--- config.mk ---
export PLATFORM = ihp-sg13g2
export DESIGN_NAME = bvm_multi_dispenser
export DESIGN_NICKNAME = d
export VERILOG_FILES = /design/src/rtl/bvm_pkg.sv /design/src/rtl/bvm_multi_dispenser_stock_counter.sv /design/src/rtl/bvm_multi_dispenser.sv
export SDC_FILE = /design/constraint.sdc
export NUM_CORES = 1
export LEC_CHECK = 0
export BUFFER_PORTS_ARGS = -buffer_cell sg13g2_buf_4
export CAP_MARGIN = 20
export CORE_MARGIN = 22
export CORE_UTILIZATION = 40
export DETAILED_ROUTE_END_ITERATION = 16
export PLACE_DENSITY = 0.58
export SKIP_CTS_REPAIR_TIMING = 1
export SLEW_MARGIN = 0
export SYNTH_ARGS = -nofsm -noshare
export SYNTH_HDL_FRONTEND = slang
export SYNTH_SLANG_ARGS = --single-unit
--- constraint.sdc ---
create_clock -name BVMclk -period 1.35 [get_ports BVMclk]
set_input_delay 0.2025 -clock BVMclk [delete_from_list [all_inputs] [get_ports BVMclk]]
set_output_delay 0.2025 -clock BVMclk [all_outputs]
set_load 0.03 [all_outputs]
--- src/rtl/bvm_pkg.sv ---
// Shared types and defaults for the multi-channel beverage dispenser.
// Optional cancel input is enabled with the BVM_CANCEL_EN macro.
package bvm_pkg;

    typedef enum logic [1:0] {
        BVM_IDLE     = 2'd0,
        BVM_DISPENSE = 2'd1,
        BVM_DONE     = 2'd2
    } bvm_state_t;

    localparam int unsigned BVM_NUM_BEV_DEF         = 4;
    localparam int unsigned BVM_DISPENSE_CYCLES_DEF = 10;
    localparam int unsigned BVM_STOCK_W_DEF         = 4;
    localparam int unsigned BVM_STOCK_INIT_DEF      = 8;

    // Counter holds 0..cycles-1; never narrower than one bit.
    function automatic int unsigned bvm_cnt_width(input int unsigned cycles);
        return (cycles < 2) ? 1 : $clog2(cycles);
    endfunction

endpackage

--- src/rtl/bvm_multi_dispenser_stock_counter.sv ---
// Per-channel stock counter: reload on refill, decrement on accepted dispense.
module bvm_stock_counter #(
    parameter int unsigned STOCK_W    = 4,
    parameter int unsigned STOCK_INIT = 8
) (
    input  logic               BVMclk,
    input  logic               BVMrst_n,
    input  logic               load,
    input  logic               dec,
    output logic [STOCK_W-1:0] count,
    output logic               empty
);

    always_ff @(posedge BVMclk) begin
        if (!BVMrst_n) begin
            count <= STOCK_W'(STOCK_INIT);
        end else if (load && dec) begin
            // Refill and dispense on the same edge: the dispense consumes from the fresh load.
            count <= STOCK_W'(STOCK_INIT - 1);
        end else if (load) begin
            count <= STOCK_W'(STOCK_INIT);
        end else if (dec) begin
            count <= count - 1'b1;
        end
    end

    always_comb begin
        empty = (count == '0);
    end

endmodule

--- src/rtl/bvm_multi_dispenser.sv ---
// Beverage vending controller: arbitrates one request at a time, tracks stock, times dispense.
// Define BVM_CANCEL_EN to add the BVMcancel input that ends a dispense early.
module bvm_multi_dispenser
    import bvm_pkg::*;
#(
    parameter int unsigned NUM_BEV         = BVM_NUM_BEV_DEF,
    parameter int unsigned DISPENSE_CYCLES = BVM_DISPENSE_CYCLES_DEF,
    parameter int unsigned STOCK_W         = BVM_STOCK_W_DEF,
    parameter int unsigned STOCK_INIT      = BVM_STOCK_INIT_DEF,
    parameter int unsigned SEL_W           = $clog2(NUM_BEV)
) (
    input  logic               BVMclk,
    input  logic               BVMrst_n,
    input  logic               BVMd,
    input  logic [SEL_W-1:0]   BVMin,
    input  logic               BVMrefill,
    input  logic [SEL_W-1:0]   BVMrefill_sel,
`ifdef BVM_CANCEL_EN
    input  logic               BVMcancel,
`endif
    output logic               BVMvalid,
    output logic [SEL_W-1:0]   BVMactive,
    output logic               BVMdone,
    output logic               BVMreject,
    output logic [NUM_BEV-1:0] BVMempty
);

    localparam int unsigned CNT_W = bvm_cnt_width(DISPENSE_CYCLES);

    bvm_state_t                      state_q, state_d;
    logic [CNT_W-1:0]                cnt_q;
    logic [SEL_W-1:0]                active_q;
    logic                            reject_q;
    logic [NUM_BEV-1:0][STOCK_W-1:0] stock;
    logic [NUM_BEV-1:0]              empty, load, dec;
    logic                            req_ok, accept, reject_d, last_cycle, cancel;

`ifdef BVM_CANCEL_EN
    assign cancel = BVMcancel;
`else
    assign cancel = 1'b0;
`endif

    // Out-of-range selects match no channel, so they fall through to a reject.
    always_comb begin
        req_ok = 1'b0;
        for (int unsigned i = 0; i < NUM_BEV; i++) begin
            if (BVMin == SEL_W'(i) && !empty[i]) req_ok = 1'b1;
        end
    end

    always_comb begin
        accept     = (state_q == BVM_IDLE) && BVMd && req_ok;
        reject_d   = (state_q == BVM_IDLE) && BVMd && !req_ok;
        last_cycle = (cnt_q == CNT_W'(DISPENSE_CYCLES - 1));
    end

    always_ff @(posedge BVMclk) begin
        if (!BVMrst_n) begin
            state_q  <= BVM_IDLE;
            cnt_q    <= '0;
            active_q <= '0;
            reject_q <= 1'b0;
        end else begin
            state_q  <= state_d;
            reject_q <= reject_d;
            if (state_q == BVM_DISPENSE && state_d == BVM_DISPENSE) cnt_q <= cnt_q + 1'b1;
            else                                                    cnt_q <= '0;
            if (accept)                     active_q <= BVMin;
            else if (state_q == BVM_DONE)   active_q <= '0;
        end
    end

    always_comb begin
        state_d = state_q;
        case (state_q)
            BVM_IDLE:     if (accept) state_d = BVM_DISPENSE;
            BVM_DISPENSE: if (last_cycle || cancel) state_d = BVM_DONE;
            BVM_DONE:     state_d = BVM_IDLE;
            default:      state_d = BVM_IDLE;
        endcase
    end

    always_comb begin
        BVMvalid  = (state_q == BVM_DISPENSE);
        BVMdone   = (state_q == BVM_DONE);
        BVMactive = active_q;
        BVMreject = reject_q;
        BVMempty  = empty;
    end

    for (genvar g = 0; g < NUM_BEV; g++) begin : g_stock
        assign load[g] = BVMrefill && (BVMrefill_sel == SEL_W'(g));
        assign dec[g]  = accept && (BVMin == SEL_W'(g));

        bvm_stock_counter #(
            .STOCK_W    (STOCK_W),
            .STOCK_INIT (STOCK_INIT)
        ) u_stock (
            .BVMclk   (BVMclk),
            .BVMrst_n (BVMrst_n),
            .load     (load[g]),
            .dec      (dec[g]),
            .count    (stock[g]),
            .empty    (empty[g])
        );
    end

endmodule

; ---- Word level (Yosys, flattened, before mapping)
; Cells that the tools add are included.
; W data, S select, Z words.
[op_classes]
n_reduce_logical = 38
n_addsub = 5
n_mux = 21
n_eq_ne = 10
[op_table]
columns = operator, n
row1 = $mux W4, 12
row2 = $logic_and A1 B1 Y1, 20
row3 = $logic_not A4 Y1, 4
row4 = $sub A4 B1 Y4 const B, 4
row5 = $reduce_bool A3 Y1, 4
row6 = $eq A2 B2 Y1 const B, 5
row7 = $eq A2 B1 Y1 const B, 4
row8 = $mux W2, 4
row9 = $logic_not A2 Y1, 3
row10 = $logic_not A1 Y1, 5
row11 = $add A4 B1 Y4 const B, 1
row12 = $eq A4 B4 Y1 const B, 1
row13 = $mux W1, 4
row14 = $pmux W2 S2, 1
row15 = $reduce_and A2 Y1, 1
row16 = $reduce_bool A2 Y1, 1
[word_totals]
inputBits = 8
out_inout_bits = 9
regBits = 25

; ---- Longest topological paths before layout
; Gate-level depths: netlist of the first run.
[depth]
ltp_word = 13
depth_mapped = 5

; ---- Cells and area by module
; From an unflattened synthesis of the first run, not the netlist that was laid out.
[hier_totals]
cells_unflattened = 172
hier_area_um2 = 2636.1
[by_module_without_submodules]
columns = module, cells_per_inst, area_each_um2, n_inst
row1 = bvm_stock_counter, 27, 415.5, 4
row2 = bvm_multi_dispenser, 64, 974.2, 1

; ---- Worst setup path before layout of the first run
; No wires, ideal clock.
[synth_path]
path_type = flip-flop to flip-flop
startpoint = reg g_stock[3].u_stock.count[0]
endpoint = reg active_q[0], in the netlist BVMactive[0]
path_slack_ps = 399
arrival_time_ps = 822
n_path_buf = 1
stages_incl_launch_ff = 6
path_cell_list = dfrbpq_1 > or4_1 > buf_4 > mux4_1 > and2_1 > o21ai_1
[synth_via]
elab_chain_len = 6
elab_cells_between_ends = 7
[synth_lines]
columns = item, line_no
row1 = from (decl), bvm_multi_dispenser_stock_counter.sv:10  ; output logic [STOCK_W-1:0] count,
row2 = from (signal assigned), bvm_multi_dispenser_stock_counter.sv:16  ; count <= STOCK_W'(STOCK_INIT);
row3 = from (signal assigned), bvm_multi_dispenser_stock_counter.sv:19  ; count <= STOCK_W'(STOCK_INIT - 1);
row4 = from (signal assigned), bvm_multi_dispenser_stock_counter.sv:21  ; count <= STOCK_W'(STOCK_INIT);
row5 = $logic_not A4 Y1 *, bvm_multi_dispenser_stock_counter.sv:28  ; empty = (count == '0);
row6 = $logic_not A1 Y1 *, bvm_multi_dispenser.sv:48  ; if (BVMin == SEL_W'(i) && !empty[i]) req_ok = 1'b1;
row7 = $logic_and A1 B1 Y1 *, bvm_multi_dispenser.sv:48
row8 = $mux W1 *, bvm_multi_dispenser.sv:48
row9 = $logic_and A1 B1 Y1 *, bvm_multi_dispenser.sv:53  ; accept = (state_q == BVM_IDLE) && BVMd && req_ok;
row10 = $mux W2 or $reduce_bool A2 Y1 (tied branches), -
row11 = to (signal assigned), bvm_multi_dispenser.sv:69  ; if (accept) active_q <= BVMin;
row12 = to (decl), bvm_multi_dispenser.sv:32  ; logic [SEL_W-1:0] active_q;
; Mark *: on every way between the ends. The rest lies on a longest branch, timed or not.
; A chain may end at the register's enable or synchronous reset.

; ---- Worst setup path after layout of the first run
[layout_path]
startpoint = reg state_q[1]
endpoint = reg g_stock[3].u_stock.count[0]
[layout_via]
elab_chain_len = 6
elab_cells_between_ends = 7
[layout_lines]
columns = item, line_no
row1 = from (decl), bvm_multi_dispenser.sv:30  ; bvm_state_t state_q, state_d;
row2 = from (signal assigned), bvm_multi_dispenser.sv:65  ; state_q <= state_d;
row3 = $logic_not A2 Y1 *, bvm_multi_dispenser.sv:53
row4 = $logic_and A1 B1 Y1 * (2 in series), bvm_multi_dispenser.sv:53
row5 = $logic_and A1 B1 Y1 *, bvm_multi_dispenser.sv:94  ; assign dec[g] = accept && (BVMin == SEL_W'(g));
row6 = $logic_and A1 B1 Y1, bvm_multi_dispenser_stock_counter.sv:17  ; end else if (load && dec) begin
row7 = $reduce_bool A3 Y1 (no source line) or $mux W4 (tied branches), -
; Marks and branches as above.

==> metrics.txt, run 1 <==
Clk Latency, worst-skew pair=~0.2 ns; Cell Rows=21; drt via density=around 5.8; f_max=~0.91 GHz; Synth warnings=1; fin crit period=about 1.1 ns; largest stage delay on the critical path=0.22 ns; crit-path leading delay family=simple AND/OR/NAND/NOR gates; Final period util=between 80% and 90%; Post-synth top flop=dfrbpq_1; Tapcell Cnt=0; crit end category=flop; final setup violation count=0; clock-pin slew on the worst setup and hold paths=~0.05 ns; global-route wire length before repair=about 7000 um; n_diodes=0; most common cell in the netlist=dfrbpq_1; Top cell by count, worst path=nor2_1; initial antenna violation count=0; die area=about 16000 um^2; # nets final=216; sequential area share after synthesis=47.1%; post-synth top area share=47.1%; vias in the first global route=approximately 1200; pins over their fanout limit=0; worst-path cell chain=nor2_1 > buf_1 > nand4_1 > xnor2_1 > nor2_1; drt wl/cell=between 20 and 25 um; Final Wtd Congestion=between 0.5 and 0.6; Max Cap Viol=0; final total power=about 1.5 mW; die width=125 um; CP bufs+invs=1; CP Data Arrival Time=~1.2 ns; Max VDD drop=approximately 2.3 mV; pin count of the biggest net entering global routing=9; DP Wirelength=3330 um; via count=about 1200; power per cell area=506 nW/um^2; top post-synthesis cells by count=dfrbpq_1, nor2_1, nand3_1, o21ai_1, nand2_1; RSZ-0062 raised after global routing=no; synthesized cell area=about 2600 um^2; Starting Density=approximately two fifths; # IOs=17; drc violations=0; Mapped Cells=167; measured slew at the worst slew-check pin=between 0.2 and 0.25 ns; Setup TNS=0 ns; Starting DRT DRC Count=74; Slew headroom=between 90 and 100%; Overflow after GRT=0; Core Box Area=between 6000 and 7000 um^2; ranking of synthesized cells by area=dfrbpq_1, nand3_1, o21ai_1, nor2_1, a21oi_1; Routed WL=between 4000 and 5000 um; CP Launch Type=flop; Final Max Tran Viols=0; WS Path Type=reg -> reg; Avg Cell Area, Syn=~16 um^2; clock sink total=25; TritonCTS clock tree=built; share of cells above drive strength 1=11.5%; Tot GR Track Use=between 3 and 4%; leakage power=between 200 and 250 nW; Port Buf Inserts=16; DRT Pass-1 Iters=4; clk root buf=buf_4; Worst path slowest cell=nand4_1; hold crit path type=in -> reg; Final Hold Vio Count=0; Synth area leader=dfrbpq_1; CP required=about 1.4 ns; synthesis-stage register bit count=25; Clock Tree Buf Depth=2; chip height=between 100 and 150 um; Num CTS Buffers=5; crit path max fanout=8; post-synth cell types=30; post-route ant nets=0; Layout area overhead=17.0%; htree depth=2; status=finished, final reports clean; Clock Skews=~0.007 ns
## power by group
group / switching [mW] / internal, mW / total, mW
logic: 0.102 / 0.0801 / 0.182
registers: 0.0165 / 1.03 / 1.05
clock network: 0.166 / 0.144 / 0.310
## registers in the layout (all words and copies together), names as in the netlist
signal,flops
g_stock.u_stock.count,16
cnt_q,4
BVMactive,2
state_q,2
BVMreject,1
## layer usage
layer | track usage, % | share of wire (%) | up-vias | wire, um
Metal5 | 0 | 0 | - | 0
Metal4 | 0 | 2.0 | 0 | 83
Metal3 | 6.28 | 47 | 20 | 1980
Metal2 | 9.85 | 51 | 535 | 2150
Metal1 | - | - | 651 | -
## cell families after synthesis
logic type             share of synthesized area, %
multiplexers                                   3.00
AND/OR/NAND/NOR                                30.6
buffers and inverters                          5.03
other                                         0.279
AO/OA/AOI/OAI                                  10.6
XOR/XNOR                                       3.35
flip-flops                                     47.1
## through the flow
step / instance area, um^2 / util, % / setup WS [ns] / instances / hold slack [ns]
3_5_place_dp: 2950 / 46.4 / 0.254 / 201 / 0.300
4_1_cts: 3040 / 47.8 / 0.237 / 209 / 0.196
6_report: 3040 / 47.8 / 0.246 / 209 / 0.200
2_1_floorplan: 2770 / - / 0.399 / 191 / 0.277
3_3_place_gp: 2950 / 46.4 / 0.257 / 201 / 0.296
5_1_grt: 3040 / 47.8 / 0.158 / 209 / 0.208
## cell type report
cell class	instances	area, um^2
clock inverter	3	16.3
tie	25	181
timing repair buffer	20	261
sequential	25	1220
clock buffer	5	72.6
fill	385	3320
inverter	9	49.0
multi-input combinational	122	1240
## worst paths after layout
kind / slack [ns] / depth (start not counted) / startpoint / end
hold reg to reg: 0.31 / 2 / BVMactive[0] / BVMactive[0]
setup reg to reg: 0.25 / 5 / state_q[1] / g_stock[3].u_stock.count[0]
setup / recovery: 0.25 / 5 / state_q[1] / g_stock[3].u_stock.count[0]
hold / removal: 0.20 / 3 / BVMrst_n / state_q[1]
## placed cells by master (no fill, tap or decap), drive strengths merged, types with 4 or more instances in the layout
| master | n |
|---|---|
| a21o | 4 |
| a21oi | 9 |
| and2 | 5 |
| buf | 25 |
| dfrbpq | 25 |
| inv | 12 |
| nand2 | 11 |
| nand2b | 9 |
| nand3 | 14 |
| nand4 | 7 |
| nor2 | 15 |
| nor2b | 7 |
| o21ai | 13 |
| or2 | 4 |
| or4 | 4 |
| tiehi | 25 |
| xnor2 | 4 |
## tightest hold or removal path, stage by stage
cell and delay (ns):
buf_4 0.07, nand2_1 0.06, nor2_1 0.03
Power figures use the tool's default switching activity.
==> inputs of run 2 (changes only) <==
--- a/config.mk
+++ b/config.mk
@@ -5,12 +5,13 @@
 export SDC_FILE = /design/constraint.sdc
 export NUM_CORES = 1
 export LEC_CHECK = 0
+export ABC_AREA = 1
 export BUFFER_PORTS_ARGS = -buffer_cell sg13g2_buf_4
 export CAP_MARGIN = 20
 export CORE_MARGIN = 22
 export CORE_UTILIZATION = 40
 export DETAILED_ROUTE_END_ITERATION = 16
-export PLACE_DENSITY = 0.58
+export PLACE_DENSITY = 0.6
 export SKIP_CTS_REPAIR_TIMING = 1
 export SLEW_MARGIN = 0
 export SYNTH_ARGS = -nofsm -noshare
==> constraint.sdc (replaced) <==
create_clock -name BVMclk -period 0.9 [get_ports BVMclk]
set_input_delay 0.135 -clock BVMclk [delete_from_list [all_inputs] [get_ports BVMclk]]
set_output_delay 0.135 -clock BVMclk [all_outputs]
set_load 0.03 [all_outputs]
==> metrics.txt, run 2 <==
Final Wtd Congestion=0.507 (-3.8%); leakage power=169 nW (-23%); commonest non-fill, non-tap cell in the layout=buf_1; drc violations=0 (unchanged); f_max=0.913 GHz (+0.85%); Starting Density=41.7% (+0.91 points); drt wl/cell=17.0 um (-16%); die width=123 um (-1.4%); pins over their fanout limit=0 (unchanged); end of the critical path=g_stock[0].u_stock.count[1]; post-route ant nets=0 (unchanged); final setup violation count=23 (+23); RSZ-0062 raised after global routing=yes; Final Hold Vio Count=0 (unchanged); Biggest register=g_stock.u_stock.count; CP required=0.98 ns (-0.45 ns); Routed WL=4670 um (+11%); P_int=1.91 mW (+52%); Final period util=122% (+40 points); Clk Latency, worst-skew pair=0.20 ns (about the same); synthesis-stage register bit count=25 (unchanged); switching power=452 uW (+59%); Cell Rows=20 (-4.8%); Placed Cells=263 (+31%); largest family of logic cells by synthesized area=simple AND/OR/NAND/NOR gates; global-route wire length before repair=7600 um (+11%); mux contribution to synthesized area=0% (-3.0 points); Port Buf Inserts=16 (unchanged); Mapped Cells=177 (+6.0%); measured slew at the worst slew-check pin=0.264 ns (+0.0240 ns); pre-CTS setup slack=-0.196 ns (-0.450 ns); post-synth cell types=20 (-33%); Post-synth top flop=dfrbpq_1; CP Launch Type=flop; htree depth=2 (unchanged); drt via density=4.95 (-14%); WS Path Type=reg -> reg; Clock Tree Buf Depth=2 (unchanged); ranking of synthesized cells by area=dfrbpq_1, nand2_1, inv_1, a21oi_1, o21ai_1; xor/xnor cell area share of the yosys netlist=3.51% (+0.15 points); Avg Cell Area, Syn=14.0 um^2 (-9.8%); worst r2r src=g_stock[3].u_stock.count[1]; Num CTS Buffers=5 (unchanged); clock network fraction of total power=19.9% (-0.2 points); # nets final=282 (+31%); fin crit period=1.10 ns (-0.00928 ns); Core Box Area=5950 um^2 (-6.5%); clock-pin slew on the worst setup and hold paths=0.05 ns (about the same); critical path launch point=g_stock[3].u_stock.count[1]; power per cell area=678 nW/um^2 (+34%); initial antenna violation count=0 (unchanged); commonest non-fill, non-tap cells in the layout=buf_1, inv_1, tiehi, nand2_1; final total power=2.36 mW (+54%); Final Max Tran Viols=0 (unchanged); hold crit path type=in -> reg; CP Data Arrival Time=1.17 ns (-0.02 ns); switch share=19.2% (+0.67 points); DRT Pass-1 Iters=4 (unchanged); clk root buf=buf_4; Tapcell Cnt=0 (unchanged); FF-to-FF setup slack=-0.20 ns (-0.44 ns); Tot GR Track Use=4.41% (+0.49 points); register share of total power=66.0% (-2.0 points); via count=1360 (+13%); clock sink total=25 (unchanged); status=finished with violations; WHS=0.113 ns (-0.0875 ns); failing checks=negative setup slack; synthesized cell area=2480 um^2 (-4.4%); Max Cap Viol=0 (unchanged); Max VDD drop=8.33 mV (+260%); Layout area overhead=40.3%; Synth warnings=1 (unchanged); # IOs=17 (unchanged); pin count of the biggest net entering global routing=8 (-1); Slew headroom=89.5% (-0.96 points); DP Wirelength=3660 um (+10%); Starting DRT DRC Count=53 (-28%); Clock Skews=0.00264 ns (-0.00433 ns); sequential area share after synthesis=49.3% (+2.2 points); n_diodes=0 (unchanged); final worst slack=-0.195 ns (-0.441 ns); simple-gate share of the synthesized area=29.7% (-0.93 points); non-filler instance count after layout=275 (+32%); Synth area leader=dfrbpq_1; top post-synthesis cells by count=inv_1, nand2_1, dfrbpq_1, a21oi_1, nor2_1; die area=15100 um^2 (-2.9%); Logic pwr share=14.2% (+2.4 points); post-synth top area share=49.3% (+2.2 points); R2R cell count=11 (+6); share of cells above drive strength 1=24.0% (+13 points); layout filler cell count=339 (-12%); chip height=123 um (-1.4%); max FFs per register=16 (unchanged); TritonCTS clock tree=built; Compound-Gate Fraction of Synth Area=9.50% (-1.1 points); vias in the first global route=1379 (+17%); crit path max fanout=5 (-3); Overflow after GRT=0 (unchanged); crit end category=flop; Top Registers=g_stock.u_stock.count x16, cnt_q x4; reg2reg end=g_stock[0].u_stock.count[1]
[run 2: cells by family after synthesis]
| kind of cell | count (synthesis) |
|---|---|
| AO/OA/AOI/OAI | 26 |
| XOR/XNOR | 6 |
| buffers and inverters | 33 |
| flip-flops | 25 |
| other | 1 |
| AND/OR/NAND/NOR | 86 |
[run 2: how the worst min path moves through the flow]
stage / start / endpoint / cells past startpoint
after floorplan: BVMrst_n / g_stock[1].u_stock.count[3] / 1
after global placement: cnt_q[0] / cnt_q[0] / 1
after detailed placement: cnt_q[0] / cnt_q[0] / 1
after CTS: BVMrst_n / g_stock[2].u_stock.count[3] / 2
after global routing: BVMrst_n / g_stock[2].u_stock.count[3] / 2
final: BVMrst_n / g_stock[2].u_stock.count[3] / 2
[run 2: per-stage QoR]
step	TNS, ns	utilization [%]	instance area [um^2]
after floorplan	-0.721	-	2670
after global placement	-2.71	54.4	3240
after detailed placement	-3.09	54.4	3240
after CTS	-3.56	55.9	3330
after global routing	-5.33	58.6	3490
final	-3.16	58.6	3490
[run 2: critical path: stages, from the launching register on]
cell and delay [ns]:
dfrbpq_1 0.20, nor2_2 0.05, nand3_1 0.05, nor2b_1 0.04, nor2_2 0.06, nand2_2 0.05, nand2_2 0.06, nand2_2 0.09
nor2b_2 0.13, nand2_2 0.09, xnor2_1 0.11, nor2_1 0.05
[run 2: final cells by class]
cell class / count / area, um^2 / area share [%]
flip-flops and latches: 25 / 1240 / 35.5
inverters: 28 / 161 / 4.63
clock inverters: 3 / 16.3 / 0.469
tie cells: 25 / 181 / 5.21
clock buffers: 5 / 72.6 / 2.08
multi-input cells: 118 / 1140 / 32.6
repair buffers: 71 / 679 / 19.5
[run 2: power groups by stage]
stage	Clock [mW]	Combinational, mW	Sequential [mW]
after floorplan	0	0.160	1.58
after global placement	0	0.290	1.58
after detailed placement	0	0.296	1.58
after CTS	0.488	0.298	1.56
after global routing	0.538	0.375	1.56
final	0.469	0.335	1.56
[run 2: layer usage]
layer   routed length, um  global-route usage [%]  part of all wire [%]  vias up
Metal2               2580                    11.1                    55      592
Metal1                  -                       -                     -      750
Metal4                 54                       0                   1.2        0
Metal5                  0                       0                     0        -
Metal3               2040                    7.03                    44       18
==> inputs of run 3 (changes only) <==
--- a/config.mk
+++ b/config.mk
@@ -9,9 +9,9 @@
 export BUFFER_PORTS_ARGS = -buffer_cell sg13g2_buf_4
 export CAP_MARGIN = 20
 export CORE_MARGIN = 22
-export CORE_UTILIZATION = 40
+export CORE_UTILIZATION = 45
 export DETAILED_ROUTE_END_ITERATION = 16
-export PLACE_DENSITY = 0.6
+export PLACE_DENSITY = 0.67
 export SKIP_CTS_REPAIR_TIMING = 1
 export SLEW_MARGIN = 0
 export SYNTH_ARGS = -nofsm -noshare
==> metrics.txt, run 3 (synthesis results as in run 2) <==
clock-pin slew on the worst setup and hold paths=0.05 ns (about the same); DRT Pass-1 Iters=4 (unchanged); pre-CTS setup slack=-0.185 ns (+0.0112 ns); drt via density=5.04 (+2.0%); CP Data Arrival Time=1.17 ns (about the same); TritonCTS clock tree=built; Overflow after GRT=0 (unchanged); pin count of the biggest net entering global routing=8 (unchanged); Final Wtd Congestion=0.525 (+3.7%); commonest non-fill, non-tap cells in the layout=buf_1, tiehi, inv_1, nand2_1, buf_4; Clk Latency, worst-skew pair=0.20 ns (about the same); Core Box Area=5310 um^2 (-11%); measured slew at the worst slew-check pin=0.245 ns (-0.0191 ns); chip height=118 um (-3.7%); initial antenna violation count=0 (unchanged); FF-to-FF setup slack=-0.19 ns (about the same); Final Max Tran Viols=0 (unchanged); DP Wirelength=3780 um (+3.1%); power per cell area=679 nW/um^2 (+0.27%); commonest non-fill, non-tap cell in the layout=buf_1; non-filler instance count after layout=277 (+0.73%); worst r2r src=g_stock[1].u_stock.count[0]; Biggest register=g_stock.u_stock.count; Clock Tree Buf Depth=2 (unchanged); max FFs per register=16 (unchanged); vias in the first global route=1374 (-0.36%); via count=1397 (+2.7%); final setup violation count=23 (unchanged); f_max=0.916 GHz (+0.34%); Layout area overhead=40.2%; Final period util=121% (-0.42 points); leakage power=134 nW (-21%); crit end category=flop; clock sink total=25 (unchanged); htree depth=2 (unchanged); crit path max fanout=6 (+1); # IOs=17 (unchanged); Slew headroom=90.2% (+0.76 points); Num CTS Buffers=5 (unchanged); Starting DRT DRC Count=98 (+85%); die area=14000 um^2 (-7.2%); Starting Density=46.8% (+5.0 points); reg2reg end=g_stock[0].u_stock.count[0]; Max Cap Viol=0 (unchanged); die width=118 um (-3.7%); drt wl/cell=17.4 um (+2.1%); n_diodes=0 (unchanged); clk root buf=buf_4; Routed WL=4810 um (+2.9%); RSZ-0062 raised after global routing=yes; Finished Core Util=65.6% (+7.0 points); drc violations=0 (unchanged); pins over their fanout limit=0 (unchanged); end of the critical path=g_stock[0].u_stock.count[0]; fin crit period=1.09 ns (-0.00374 ns); WS Path Type=reg -> reg; critical path launch point=g_stock[1].u_stock.count[0]; share of cells above drive strength 1=23.1% (-0.90 points); Clock Skews=0.00137 ns (-0.00126 ns); global-route wire length before repair=7880 um (+3.7%); Tot GR Track Use=5.08% (+0.66 points); failing checks=negative setup slack; Cell Rows=19 (-5.0%); # nets final=284 (+0.71%); Top Registers=g_stock.u_stock.count x16, cnt_q x4; post-route ant nets=0 (unchanged); final worst slack=-0.191 ns (+0.00374 ns); R2R cell count=11 (unchanged); CP required=0.98 ns (about the same); Port Buf Inserts=16 (unchanged); Placed Cells=262 (-0.38%); status=finished with violations; Final Hold Vio Count=0 (unchanged); Max VDD drop=6.23 mV (-25%); hold crit path type=in -> reg; Tapcell Cnt=0 (unchanged); CP Launch Type=flop
==> run 3: how the worst min path moves through the flow <==
stage	start	end	slack (ns)	depth (start not counted)
6_report	BVMrst_n	g_stock[1].u_stock.count[3]	0.11	2
5_1_grt	BVMrst_n	g_stock[2].u_stock.count[3]	0.10	2
4_1_cts	BVMrst_n	g_stock[1].u_stock.count[3]	0.11	2
3_5_place_dp	cnt_q[0]	cnt_q[0]	0.27	1
3_3_place_gp	cnt_q[0]	cnt_q[0]	0.27	1
2_1_floorplan	BVMrst_n	g_stock[1].u_stock.count[3]	0.20	1
==> run 3: worst max-delay path, stage by stage, from the launching register on <==
cell      delay [ns]
dfrbpq_2        0.19
nor2_2          0.04
nand3_1         0.05
nand2_1         0.07
nand2_2         0.04
nand2_2         0.05
nand2_2         0.06
nand2_2         0.09
nor2b_2         0.12
nand2_2         0.09
buf_1           0.09
a21oi_2         0.07
==> run 3: layer usage <==
| metal | global-route usage, % | vias up | wire, um |
|---|---|---|---|
| Metal1 | - | 755 | - |
| Metal2 | 14.0 | 609 | 2770 |
| Metal3 | 7.15 | 33 | 1880 |
| Metal4 | 0 | 0 | 150 |
| Metal5 | 0 | - | 0 |
==> run 3: final cells by class <==
type,count,area (um^2)
clock buffer,5,72.6
clock inverter,3,16.3
fill,272,1830
inverter,28,163
multi-input combinational,118,1120
sequential,25,1240
tie,25,181
timing repair buffer,73,684
==> run 3: through the flow <==
step / setup TNS, ns / cell area, um^2 / power (mW) / hold slack, ns
6_report: -2.97 / 3480 / 2.37 / 0.114
4_1_cts: -3.44 / 3320 / 2.34 / 0.106
3_3_place_gp: -2.46 / 3230 / 1.86 / 0.272
2_1_floorplan: -0.721 / 2670 / 1.74 / 0.199
5_1_grt: -5.48 / 3480 / 2.46 / 0.102
3_5_place_dp: -3.09 / 3230 / 1.88 / 0.274
==> run 3: power by group <==
part,total [mW],switching [mW],internal [mW]
Clock,0.470,0.254,0.216
Sequential,1.56,0.0166,1.54
Combinational,0.335,0.184,0.151
Total,2.37,0.455,1.91
